--- src/rtl/ram8x8_pkg.sv ---
// Shared constants and types for the 8x8 ROM/RAM slot.
// The geometry matches the ROM, so either can fill the same data-path slot.
// Contents: DATA_W/ADDR_W/DEPTH, the reset word, address/data typedefs,
// the read-entry struct, the mux2 used by the read tree and the 3:8 decoder.
package ram8x8_pkg;

  localparam int unsigned DATA_W = 8;
  localparam int unsigned ADDR_W = 3;
  localparam int unsigned DEPTH  = 32'(1) << ADDR_W;

  typedef logic [DATA_W-1:0] data_t;
  typedef logic [ADDR_W-1:0] addr_t;

  localparam data_t RST_VAL_DEFAULT = 8'h00;

  // One storage word plus its written-since-reset flag.
  typedef struct packed {
    logic  vld;
    data_t data;
  } entry_t;

  // Two-way selector for the read tree.
  function automatic entry_t mux2(input entry_t a, input entry_t b, input logic sel);
    return sel ? b : a;
  endfunction

  // One-hot decode of a word address.
  function automatic logic [DEPTH-1:0] dec_onehot(input addr_t a);
    logic [DEPTH-1:0] dec;
    dec    = '0;
    dec[a] = 1'b1;
    return dec;
  endfunction

endpackage

--- src/rtl/ram8x8_reg8_en.sv ---
// One RAM word: DATA_W-bit register plus valid bit, synchronous reset, load enable.
// Ports: clk, rst (sync, active-high), en (load), din (write data),
//        q (registered {vld, data}).
module ram8x8_reg8_en
  import ram8x8_pkg::*;
#(
  parameter data_t RST_VAL = RST_VAL_DEFAULT
) (
  input  logic   clk,
  input  logic   rst,
  input  logic   en,
  input  data_t  din,
  output entry_t q
);

  data_t word_q, word_d;
  logic  vld_q,  vld_d;

  // Next-state: load on enable, otherwise hold.
  always_comb begin
    word_d = word_q;
    vld_d  = vld_q;
    if (en) begin
      word_d = din;
      vld_d  = 1'b1;
    end
  end

  // Reset takes priority over a write in the same cycle.
  always_ff @(posedge clk) begin
    if (rst) begin
      word_q <= RST_VAL;
      vld_q  <= 1'b0;
    end else begin
      word_q <= word_d;
      vld_q  <= vld_d;
    end
  end

  assign q.vld  = vld_q;
  assign q.data = word_q;

endmodule

--- src/rtl/ram8x8.sv ---
// 8 x 8-bit RAM: one synchronous write port, one combinational read port.
// Ports: clk, rst (sync, active-high), WE/WA/DIN (write), RA (read address),
//        D (read data, combinational), V (word RA written since reset, combinational).
// Optional: define RAM8X8_BYPASS_EN to forward DIN onto D (with V=1) when a
//           write targets the address being read in the same cycle.
module ram8x8
  import ram8x8_pkg::*;
#(
  parameter data_t RST_VAL = RST_VAL_DEFAULT
) (
  input  logic  clk,
  input  logic  rst,
  input  logic  WE,
  input  addr_t WA,
  input  data_t DIN,
  input  addr_t RA,
  output data_t D,
  output logic  V
);

  logic [DEPTH-1:0] wr_en_c;
  entry_t           word_ent [DEPTH];
  entry_t           lvl1     [DEPTH/2];
  entry_t           lvl2     [DEPTH/4];
  entry_t           tree_c;
  entry_t           rd_c;

  // Write decode gated by WE; an unknown WA cannot reach a word while WE=0.
  assign wr_en_c = dec_onehot(WA) & {DEPTH{WE}};

  for (genvar i = 0; i < DEPTH; i++) begin : g_word
    ram8x8_reg8_en #(
      .RST_VAL (RST_VAL)
    ) u_word (
      .clk (clk),
      .rst (rst),
      .en  (wr_en_c[i]),
      .din (DIN),
      .q   (word_ent[i])
    );
  end

  // Read tree: RA[0] picks within pairs, RA[1] within quads, RA[2] the half.
  for (genvar j = 0; j < DEPTH/2; j++) begin : g_lvl1
    assign lvl1[j] = mux2(word_ent[2*j], word_ent[2*j+1], RA[0]);
  end
  for (genvar k = 0; k < DEPTH/4; k++) begin : g_lvl2
    assign lvl2[k] = mux2(lvl1[2*k], lvl1[2*k+1], RA[1]);
  end
  assign tree_c = mux2(lvl2[0], lvl2[1], RA[2]);

  // Read output, optionally forwarding an in-flight write to the same word.
  always_comb begin
    rd_c = tree_c;
`ifdef RAM8X8_BYPASS_EN
    if (WE && !rst && (RA == WA)) begin
      rd_c.vld  = 1'b1;
      rd_c.data = DIN;
    end
`endif
  end

  assign D = rd_c.data;
  assign V = rd_c.vld;

endmodule

--- config.mk ---
export PLATFORM = asap7
export DESIGN_NAME = ram8x8
export DESIGN_NICKNAME = d
export VERILOG_FILES = /design/src/rtl/ram8x8_pkg.sv /design/src/rtl/ram8x8_reg8_en.sv /design/src/rtl/ram8x8.sv
export SDC_FILE = /design/constraint.sdc
export NUM_CORES = 1
export LEC_CHECK = 0
export BUFFER_PORTS_ARGS = -buffer_cell BUFx3_ASAP7_75t_R
export CELL_PAD_IN_SITES_DETAIL_PLACEMENT = 0
export CELL_PAD_IN_SITES_GLOBAL_PLACEMENT = 2
export CORE_AREA = 1 1 11.9 12.1
export CORNER = TC
export CTS_CLUSTER_SIZE = 25
export DETAILED_ROUTE_END_ITERATION = 8
export DIE_AREA = 0 0 12.9 13.1
export GPL_TIMING_DRIVEN = 0
export MAX_ROUTING_LAYER = M5
export PLACE_DENSITY = 0.86
export SLEW_MARGIN = 30
export SYNTH_ARGS = -nofsm -noshare
export SYNTH_HDL_FRONTEND = slang
export SYNTH_SLANG_ARGS = --single-unit
export TNS_END_PERCENT = 10
--- constraint.sdc ---
# times in ps, capacitances in fF
create_clock -name clk -period 330 [get_ports clk]
set_input_delay 49.5 -clock clk [delete_from_list [all_inputs] [get_ports clk]]
set_output_delay 49.5 -clock clk [all_outputs]
set_load 5 [all_outputs]
Word level (Yosys, flattened, before mapping)
Index checks and enable logic that the tools add are counted.
Widths: inputs -> output; s select.
Cells by class
  $lt $le $gt $ge: 2
  mux-type cells: 9
  bitwise gates (word level): 1
  reductions and logical operators: 1
Operators with widths (count)
  $mux 9: 7
  $and 8x8->8: 1
  $lt 3x4->1 const B: 1
  $demux 1 s3: 1
  $ge 3x1->1 const B: 1
  $logic_and 1x1->1: 1
  $mux 1: 1
Word-level totals
  register bits: 72
  word-level logic and storage cells: 29

Longest topological paths before layout
Gate-level depths: netlist (run 1).
  depth after elaboration: 5
  gate-level depth with buffers: 6
  mapped depth without buffers: 4

By module
A second synthesis (run 1) with hierarchy kept.
Second synthesis, totals
  cell total of the unflattened synthesis: 493
  area, all modules: 58.233 µm²
Modules (own cells, without submodules)
  ram8x8_reg8_en: times used 8, cells an instance 46, area an instance 5.657 µm²
  ram8x8: times used 1, cells an instance 125, area an instance 12.976 µm²

Worst setup path before layout (run 1)
Ideal clock, no wire load.
  path type: input-to-output
  start point: input port RA[1]
  end point: output port D[1]
  arrival: 192.2 ps
  required time: 280.5 ps
  setup slack: 88.3 ps
  stages: 5
  buffers on the path: 2
  cell sequence: BUFx6f BUFx12f NAND2x1 OA211x2 OR4x1
On the way
  word-level cells in the longest chain between the ends: 2
RTL lines
  start: declaration: RTL line ram8x8.sv:16  | input addr_t RA,
  $mux 9: RTL line ram8x8_pkg.sv:24  | return sel ? b : a;
  $mux 9 (*): RTL line ram8x8_pkg.sv:24
  end: declaration: RTL line ram8x8.sv:17  | output data_t D,
Every way passes the cells marked *; elsewhere a longest branch is shown, timed or not.

Worst setup path in the final report (run 1)
  start point: register g_word[2].u_word.word_q[0]
  end point: output port D[0]
On the way
  word-level cells in the longest chain between the ends: 3
RTL lines
  start: declaration: RTL line ram8x8_reg8_en.sv:16  | data_t word_q, word_d;
  start signal: assignment: RTL line ram8x8_reg8_en.sv:35  | word_q <= word_d;
  $mux 9 (3 in series): RTL line ram8x8_pkg.sv:24
No other way between the ends.

==> impl_results.md, run 1 <==
- Status: finished clean
- Total GRT Usage: 11.4%
- H-Tree Depth: 3
- Share of power burned in registers: 51.3%
- Least-Margin Pin Slew: around 66 ps
- XOR/XNOR share of the synthesized area: 0%
- GP Congestion: 0.643
- Clock power share: 33.6%
- PD cells: 9480 nW/um^2
- Cts hold-fix bufs: 0
- Layout Utilization: 48.6%
- Worst R2R Start: g_word[1].u_word.word_q[3]$_SDFFE_PP0P_
- Initial drt markers: 137
- FP Rows: 40
- Post-synthesis cell area: 50.9 sq um
- Synthesized-area fraction occupied by adder cells: 0%
- FF-to-FF path depth: 2
- Final count of negative-setup-slack endpoints: 0
- Die Ht: between 10 and 15 microns
- Detail-routed via count per cell: 7.12
- DP Wirelength: roughly 820 microns
- Layout area overhead: 12.0%
- Vias after detailed routing: about 3,500
- Non-filler cells, final: just under 500
- CTS buffer count: 9
- Compound-Gate Fraction of Synth Area: between 20% and 30%
- Final hold vios: 0
- DRT antenna net count: 0
- Number of global-route vias before repair: 3,170
- Syn Nets: 392
- First-pass GRT wire length: 1.76 mm
- Worst slack, placed: 55.0 ps
- Number of port buffers: 23
- Total negative slack: 0 ps
- Crit path DAT: 242 ps
- Final Skew: 0 ps
- Clock sink count: 72
- Drt wl/cell: 2.35 microns
- WL M2: 496 microns
- Sw frac: 25.7%
- Placed Cells: ~480
- NumNets Final: 426
- Multi-input logic area: around 24 sq um
- Req. time, crit path: roughly 280 ps
- Post-CTS Setup Bufs: 0
- Internal power: around 0.40 mW
- Leakage: about 55 nW
- FF-to-FF setup slack: around 210 ps
- Mean post-synth cell area: 0.136 sq um
- Slowest CP cell: DFFHQNx1
- Crit-path max FO: 2
- Maximum Capacitance Violations: 0
- Most common cell after layout, fill and taps aside: NAND2x1
- Resized cells post-CTS: 0
- Die W: 12.9 microns
- Root buffer cell: BUFx4
- Max_slew headroom: 79.5%
- Fmax: 3.43 GHz
- HP Class: input port to register
- Clock tree buffer depth: 2
- Core area: 117 sq um
- Share of layout cells above drive strength 1: 42.5%
- Ant diodes: 0
- Pins Over Slew Limit: 0
- R2R Path End: g_word[1].u_word.word_q[3]$_SDFFE_PP0P_
- M3 routed wirelength: 548 microns
- Final wirelength: roughly 1.2 mm
- Warnings, synthesis: 1
- Sequential area share after synthesis: 41.3%
- RSZ-0062 raised after global routing: no
- Critical path, cell by cell: NAND2x1, OA211x2, OR4x1, BUFx3
- Max VDD drop: 3670 uV
- WS Path Type: register to output pin
- CP max stage delay: 62 ps
- Fill count: 626
- Die Footprint: between 150 and 200 sq um
- Period minus WS final: 292 ps
- Post-synthesis simple-gate area fraction: a little over a fifth
- CP Launch Type: register
- Register area: 21.0 sq um
- DR pass1 iterations: 4
- Final worst-path cycle share: 88.4%
- Largest net degree at the start of global routing: 12
- Commonest cells after routing, fill and taps aside: 102 x NAND2x1, 100 x OA211x2, 72 x DFFHQNx1
- Initial Util: 43.4%
- Reg clk slew, reported paths: 23 ps
- WHS Path Cells: 2
- Psw: 0.139 mW
- Grt ovf: 0
- WHS Endpoint: g_word[4].u_word.vld_q$_SDFFE_PP0P_
- Synthesized instance count: 375
- Hold_ws: 7.02 ps
- PnR worst setup slack: 38.3 ps
- Largest family of logic cells by synthesized area: compound AO/OA/AOI/OAI gates
- Hold path start: rst
- Clock latency at the later pin of the worst-skew pair: 62 ps
- # IOs: 26
- DRC: 0
- Seq cells post-synth: 72
- CTS tree: built
- Synth cell types: 15
- CP Capture Type: output pin
- M4 WL: 90 microns
- Combinational power share: 15.2%
metrics by stage:
stage | total power [mW] | cell area, sq um
CTS | 0.542 | 57.0
global placement | 0.370 | 55.2
finish | 0.540 | 57.0
global route | 0.555 | 57.0
detailed placement | 0.370 | 55.2
floorplan | 0.347 | 50.9
synthesized netlist by cell type (all sizes together):
cell    count  area share, %
NAND2     102             18
OA211     100             23
DFFHQN     72             41
INV        41            3.6
BUF        31            8.9
OR4        12            2.4
AOI21       8            1.8
OR3         4           0.69
AND2        2           0.34
NOR2        2           0.34
OR2         1           0.17
metal layers:
| metal | share of wire (%) | up-vias | track usage (%) |
|---|---|---|---|
| M1 | - | 1360 | - |
| M2 | 43 | 1944 | 21.8 |
| M3 | 47 | 184 | 16.6 |
| M4 | 7.8 | 29 | 1.99 |
| M5 | 2.1 | 0 | 2.46 |
| M6 | 0 | 0 | - |
| M7 | 0 | - | - |
kinds of logic after synthesis:
logic type | Yosys count
and+or+nand+nor | 123
DFF | 72
AOI/OAI and AO/OA | 108
buffers and inverters | 72
worst max path at each step:
stage | startpoint | endpoint | slack [ps] | cells past startpoint
2_1_floorplan | RA[1] | D[1] | 88 | 5
3_3_place_gp | RA[0] | D[5] | 54 | 6
3_5_place_dp | RA[0] | D[5] | 55 | 6
4_1_cts | g_word[6].u_word.word_q[2]$_SDFFE_PP0P_ | D[2] | 37 | 4
5_1_grt | g_word[2].u_word.word_q[0]$_SDFFE_PP0P_ | D[0] | 28 | 4
6_report | g_word[2].u_word.word_q[0]$_SDFFE_PP0P_ | D[0] | 38 | 4
final cells by class:
class                      instances  share of cell area, %
multi-input combinational        231                   41.3
sequential                        72                   36.8
buffer                            31                   7.90
tap                               80                   4.09
timing repair buffer              23                   3.53
inverter                          41                   3.22
clock buffer                      15                   2.99
clock inverter                     1                  0.128
power groups by stage:
| stage | Sequential [mW] | Combinational [mW] | Clock, mW |
|---|---|---|---|
| after global routing | 0.277 | 0.0860 | 0.191 |
| after global placement | 0.288 | 0.0817 | 0 |
| after CTS | 0.277 | 0.0822 | 0.183 |
| final | 0.277 | 0.0819 | 0.181 |
| after floorplan | 0.287 | 0.0601 | 0 |
| after detailed placement | 0.288 | 0.0819 | 0 |
critical path, delay by kind of cell, from the launching register on:
family	cells	cell delay, ps
flops	1	62
compound gates	1	37
simple gates	2	53
buf+inv	1	26
flip-flops by register name, indices dropped and copies added (netlist names):
| register | flops |
|---|---|
| g_word.u_word.word_q | 64 |
| g_word.u_word.vld_q | 8 |
No activity file was read; power rests on OpenSTA's default activity.
==> run 2: changes to the inputs <==
PLACE_DENSITY = 0.95   (was 0.86)
SKIP_LAST_GASP = 1   (was default)
==> impl_results.md, run 2 (same netlist as run 1, synthesis figures left out) <==
- Final count of negative-setup-slack endpoints: 0 (unchanged)
- Crit-path max FO: 2 (unchanged)
- H-Tree Depth: 3 (unchanged)
- DRT antenna net count: 0 (unchanged)
- # IOs: 26 (unchanged)
- Hold_ws: 6.97 ps (-0.0523 ps)
- FF-to-FF path depth: 2 (unchanged)
- Post-CTS Setup Bufs: 0 (unchanged)
- Cts hold-fix bufs: 0 (unchanged)
- Drt wl/cell: 2.14 microns (-8.7%)
- Number of port buffers: 23 (unchanged)
- Status: finished clean
- Share of power burned in registers: 49.7% (-1.6 points)
- Fmax: 3.42 GHz (-0.26%)
- RSZ-0062 raised after global routing: no
- Worst Path Buf+Inv: 1 (unchanged)
- CTS tree: built
- WS Path Type: register to output pin
- Clock sink count: 72 (unchanged)
- GP Congestion: 0.599 (-6.9%)
- Non-filler cells, final: 494 (unchanged)
- Initial drt markers: 108 (-21%)
- CP Launch Type: register
- Final worst-path cycle share: 88.6% (+0.23 points)
- DR pass1 iterations: 4 (unchanged)
- Least-Margin Pin Slew: 65.4 ps (-0.261 ps)
- Slowest CP cell: DFFHQNx1
- Die W: 12.9 microns (unchanged)
- Initial Util: 43.4% (unchanged)
- Family with the most delay on the worst path: flip-flops
- Period minus WS final: 292 ps (+0.756 ps)
- First-pass GRT wire length: 1.64 mm (-6.6%)
- Die Ht: 13.1 microns (unchanged)
- Final hold vios: 0 (unchanged)
- Psw: 0.137 mW (-1.5%)
- Sw frac: 24.6% (-1.1 points)
- CP Capture Type: output pin
- Vias after detailed routing: 3,518 (+0.028%)
- Clock power share: 35.7% (+2.1 points)
- Root buffer cell: BUFx4
- Most common cell after layout, fill and taps aside: NAND2x1
- Final Skew: 0 ps (unchanged)
- DP Wirelength: 753 microns (-8.6%)
- Commonest cells after routing, fill and taps aside: 102 x NAND2x1, 100 x OA211x2, 72 x DFFHQNx1
- DRC: 0 (unchanged)
- Largest Register: g_word.u_word.word_q
- Clock tree buffer depth: 2 (unchanged)
- Crit path DAT: 243 ps (about the same)
- Reg clk slew, reported paths: 23 ps (about the same)
- Pwr Total: 0.557 mW (+3.1%)
- Core area: 117 sq um (unchanged)
- PD cells: 9730 nW/um^2 (+2.7%)
- Fill count: 605 (-3.4%)
- Combinational power share: 14.6% (-0.6 points)
- Number of global-route vias before repair: 3,163 (-0.22%)
- Ant diodes: 0 (unchanged)
- Layout area overhead: 12.5%
- Die Footprint: 169 sq um (unchanged)
- Grt ovf: 0 (unchanged)
- Resized cells post-CTS: 0 (unchanged)
- Pins Over Slew Limit: 0 (unchanged)
- Total GRT Usage: 10.4% (-0.99 points)
- CTS buffer count: 9 (unchanged)
- Final wirelength: 1.06 mm (-8.7%)
- Critical path, cell by cell: NAND2x1, OA211x2, OR4x1, BUFx3
- FP Rows: 40 (unchanged)
- Maximum Capacitance Violations: 0 (unchanged)
- Req. time, crit path: 281 ps (about the same)
- Clock latency at the later pin of the worst-skew pair: 62 ps (about the same)
- Max_slew headroom: 79.6% (+0.081 points)
- CP max stage delay: 62 ps (about the same)
- Max reg flops: 64 (unchanged)
- HP Class: input port to register
- WHS Path Cells: 2 (unchanged)
- Detail-routed via count per cell: 7.12 (about the same)
- Share of layout cells above drive strength 1: 42.5% (unchanged)
- Worst path depth: 4 (unchanged)
- Total negative slack: 0 ps (unchanged)
- Largest net degree at the start of global routing: 12 (unchanged)
- Max VDD drop: 4050 uV (+10%)
- NumNets Final: 426 (unchanged)
- Leakage: 55.9 nW (+0.72%)
- Largest regs: g_word.u_word.word_q x64, g_word.u_word.vld_q x8
- Internal power: 0.420 mW (+4.6%)
- Placed Cells: 478 (unchanged)
-- run 2: changes by cell type in the layout (fill, tap and decap cells not counted) --
cell	previous run	this run
BUFx10	2	4
BUFx4f	2	1
INVx3	1	0
-- run 2: metrics by stage --
stage / instance area (sq um) / util [%] / setup WS (ps)
after global placement: 55.2 / 47.1 / 50.2
final: 57.2 / 48.8 / 37.5
after global routing: 57.2 / 48.8 / 30.5
after CTS: 57.2 / 48.8 / 35.7
after detailed placement: 55.2 / 47.1 / 49.9
after floorplan: 50.9 / - / 88.3
-- run 2: cell type report --
type                       count  area (sq um)  share of cell area (%)
inverter                      41          1.84                    3.21
buffer                        31          4.51                    7.87
clock buffer                  16          2.00                    3.49
tap                           80          2.33                    4.08
sequential                    72          21.0                    36.7
multi-input combinational    231          23.5                    41.1
timing repair buffer          23          2.01                    3.52
-- run 2: power groups by stage --
| stage | combinational, mW | clock (mW) | sequential [mW] |
|---|---|---|---|
| 6_report | 0.0812 | 0.199 | 0.277 |
| 3_3_place_gp | 0.0807 | 0 | 0.288 |
| 2_1_floorplan | 0.0601 | 0 | 0.287 |
| 5_1_grt | 0.0848 | 0.207 | 0.277 |
| 3_5_place_dp | 0.0810 | 0 | 0.288 |
| 4_1_cts | 0.0813 | 0.199 | 0.277 |
-- run 2: per-layer routing --
layer | wire, microns | up-vias | track usage, %
M1 | - | 1360 | -
M2 | 437 | 1944 | 19.0
M3 | 522 | 184 | 15.8
M4 | 72 | 30 | 1.66
M5 | 25 | 0 | 2.48
M6 | 0 | 0 | -
M7 | 0 | - | -
-- run 2: path summary, 6_finish.rpt --
kind	start	endpoint	slack, ps
worst max-delay path	g_word[2].u_word.word_q[0]$_SDFFE_PP0P_	D[0]	38
worst min register to register	g_word[5].u_word.vld_q$_SDFFE_PP0P_	g_word[5].u_word.vld_q$_SDFFE_PP0P_	53
worst min-delay path	rst	g_word[0].u_word.vld_q$_SDFFE_PP0P_	7
worst max register to register	g_word[2].u_word.word_q[7]$_SDFFE_PP0P_	g_word[2].u_word.word_q[7]$_SDFFE_PP0P_	214
-- run 2: worst reg2reg max path, stage by stage (launching register included) --
cell	delay, ps
DFFHQNx1	61
NAND2x1	18
OA211x2	28
==> run 3: changes to the inputs <==
PLACE_DENSITY = 0.93   (was 0.95)
==> impl_results.md, run 3 (same netlist as run 1, synthesis figures left out) <==
- CP Launch Type: register
- GP Congestion: 0.606 (+1.2%)
- Clock sink count: 72 (unchanged)
- Total negative slack: 0 ps (unchanged)
- Pins Over Slew Limit: 0 (unchanged)
- NumNets Final: 426 (unchanged)
- Final wirelength: 1.09 mm (+2.8%)
- H-Tree Depth: 3 (unchanged)
- PD cells: 9450 nW/um^2 (-2.9%)
- Initial drt markers: 125 (+16%)
- CTS buffer count: 9 (unchanged)
- Die W: 12.9 microns (unchanged)
- CP max stage delay: 62 ps (about the same)
- Final Skew: 0 ps (unchanged)
- Clock tree buffer depth: 2 (unchanged)
- CP Capture Type: output pin
- Worst Path Buf+Inv: 1 (unchanged)
- Post-CTS Setup Bufs: 0 (unchanged)
- FP Rows: 40 (unchanged)
- Largest Register: g_word.u_word.word_q
- Max VDD drop: 4150 uV (+2.5%)
- Ant diodes: 0 (unchanged)
- DP Wirelength: 761 microns (+1.0%)
- Slowest CP cell: DFFHQNx1
- Crit path DAT: 247 ps (+4 ps)
- Fill count: 605 (unchanged)
- RSZ-0062 raised after global routing: no
- Layout area overhead: 12.0%
- Clock latency at the later pin of the worst-skew pair: 62 ps (about the same)
- Number of port buffers: 23 (unchanged)
- Commonest cells after routing, fill and taps aside: 102 x NAND2x1, 100 x OA211x2, 72 x DFFHQNx1
- Pwr Total: 0.538 mW (-3.3%)
- M3 routed wirelength: 532 microns (+1.9%)
- CTS tree: built
- Final worst-path cycle share: 89.7% (+1.1 points)
- Largest regs: g_word.u_word.word_q x64, g_word.u_word.vld_q x8
- Number of global-route vias before repair: 3,131 (-1.0%)
- Total GRT Usage: 10.5% (+0.12 points)
- Vias after detailed routing: 3,486 (-0.91%)
- Period minus WS final: 296 ps (+3.64 ps)
- Cts hold-fix bufs: 0 (unchanged)
- Family with the most delay on the worst path: flip-flops
- Drt wl/cell: 2.21 microns (+3.0%)
- First-pass GRT wire length: 1.65 mm (+0.43%)
- Resized cells post-CTS: 0 (unchanged)
- WL M2: 468 microns (+7.1%)
- Status: finished clean
- Maximum Capacitance Violations: 0 (unchanged)
- Die Footprint: 169 sq um (unchanged)
- DRT antenna net count: 0 (unchanged)
- Core area: 117 sq um (unchanged)
- Hold_ws: 6.36 ps (-0.614 ps)
- Largest net degree at the start of global routing: 12 (unchanged)
- # IOs: 26 (unchanged)
- M4 WL: 61 microns (-15%)
- Detail-routed via count per cell: 7.07 (-0.71%)
- Crit-path max FO: 2 (unchanged)
- Leakage: 55.5 nW (-0.72%)
- Die Ht: 13.1 microns (unchanged)
- Max_slew headroom: 79.2% (-0.41 points)
- PnR worst setup slack: 33.9 ps (-3.64 ps)
- Least-Margin Pin Slew: 66.7 ps (+1.31 ps)
- DRC: 0 (unchanged)
- Req. time, crit path: 281 ps (about the same)
- Root buffer cell: BUFx4
- HP Class: input port to register
- WS Path Type: register to output pin
- Fmax: 3.38 GHz (-1.2%)
- Share of layout cells above drive strength 1: 42.4% (-0.14 points)
- Final count of negative-setup-slack endpoints: 0 (unchanged)
- Final hold vios: 0 (unchanged)
- Initial Util: 43.4% (unchanged)
- Most common cell after layout, fill and taps aside: NAND2x1
- Critical path, cell by cell: NAND2x1, OA211x2, OR4x1, BUFx3
- DR pass1 iterations: 6 (+2)
- Grt ovf: 0 (unchanged)
- Reg clk slew, reported paths: 23 ps (about the same)
- Worst slack, placed: 47.7 ps (-2.21 ps)
- Max reg flops: 64 (unchanged)
run 3: cell count changes in the layout (fill, tap and decap cells not counted):
cell    change
BUFx10      -2
INVx3       +1
BUFx4f      +2
BUFx2       -2
run 3: final timing paths:
kind	startpoint	to	slack [ps]	depth (start not counted)
max reg2reg	g_word[7].u_word.word_q[4]$_SDFFE_PP0P_	g_word[7].u_word.word_q[4]$_SDFFE_PP0P_	215	2
min	rst	g_word[5].u_word.vld_q$_SDFFE_PP0P_	6	2
max	g_word[2].u_word.word_q[5]$_SDFFE_PP0P_	D[5]	34	4
min reg2reg	g_word[1].u_word.vld_q$_SDFFE_PP0P_	g_word[1].u_word.vld_q$_SDFFE_PP0P_	53	1
run 3: stage by stage:
| stage | std cells | utilization, % | area [sq um] |
|---|---|---|---|
| floorplan | 375 | - | 50.9 |
| global placement | 478 | 47.1 | 55.2 |
| detailed placement | 478 | 47.1 | 55.2 |
| CTS | 493 | 48.6 | 57.0 |
| global route | 493 | 48.6 | 57.0 |
| finish | 493 | 48.6 | 57.0 |
run 3: worst reg2reg max path, stage by stage, from the launching register on:
cell and delay, ps:
DFFHQNx1 60, NAND2x1 18, OA211x2 28
run 3: layer usage:
layer / part of all wire (%) / GRT usage [%]
M3: 49 / 16.2
M4: 5.6 / 1.30
M6: 0 / -
M2: 43 / 18.9
M7: 0 / -
M5: 2.4 / 2.96
run 3: final cells by class:
cell class                      instances  area [sq um]  share of cell area [%]
Multi-Input combinational cell        231          23.5                    41.3
Sequential cell                        72          21.0                    36.9
Buffer                                 31          4.51                    7.91
Tap cell                               80          2.33                    4.10
Timing Repair Buffer                   23          2.01                    3.53
Inverter                               41          1.84                    3.22
Clock buffer                           14          1.68                    2.94
Clock inverter                          1        0.0729                   0.128
run 3: report_power, final:
group	total (mW)	switching (mW)	internal, mW
clock network	0.180	0.0882	0.0919
registers	0.277	0.00712	0.270
logic	0.0815	0.0422	0.0393
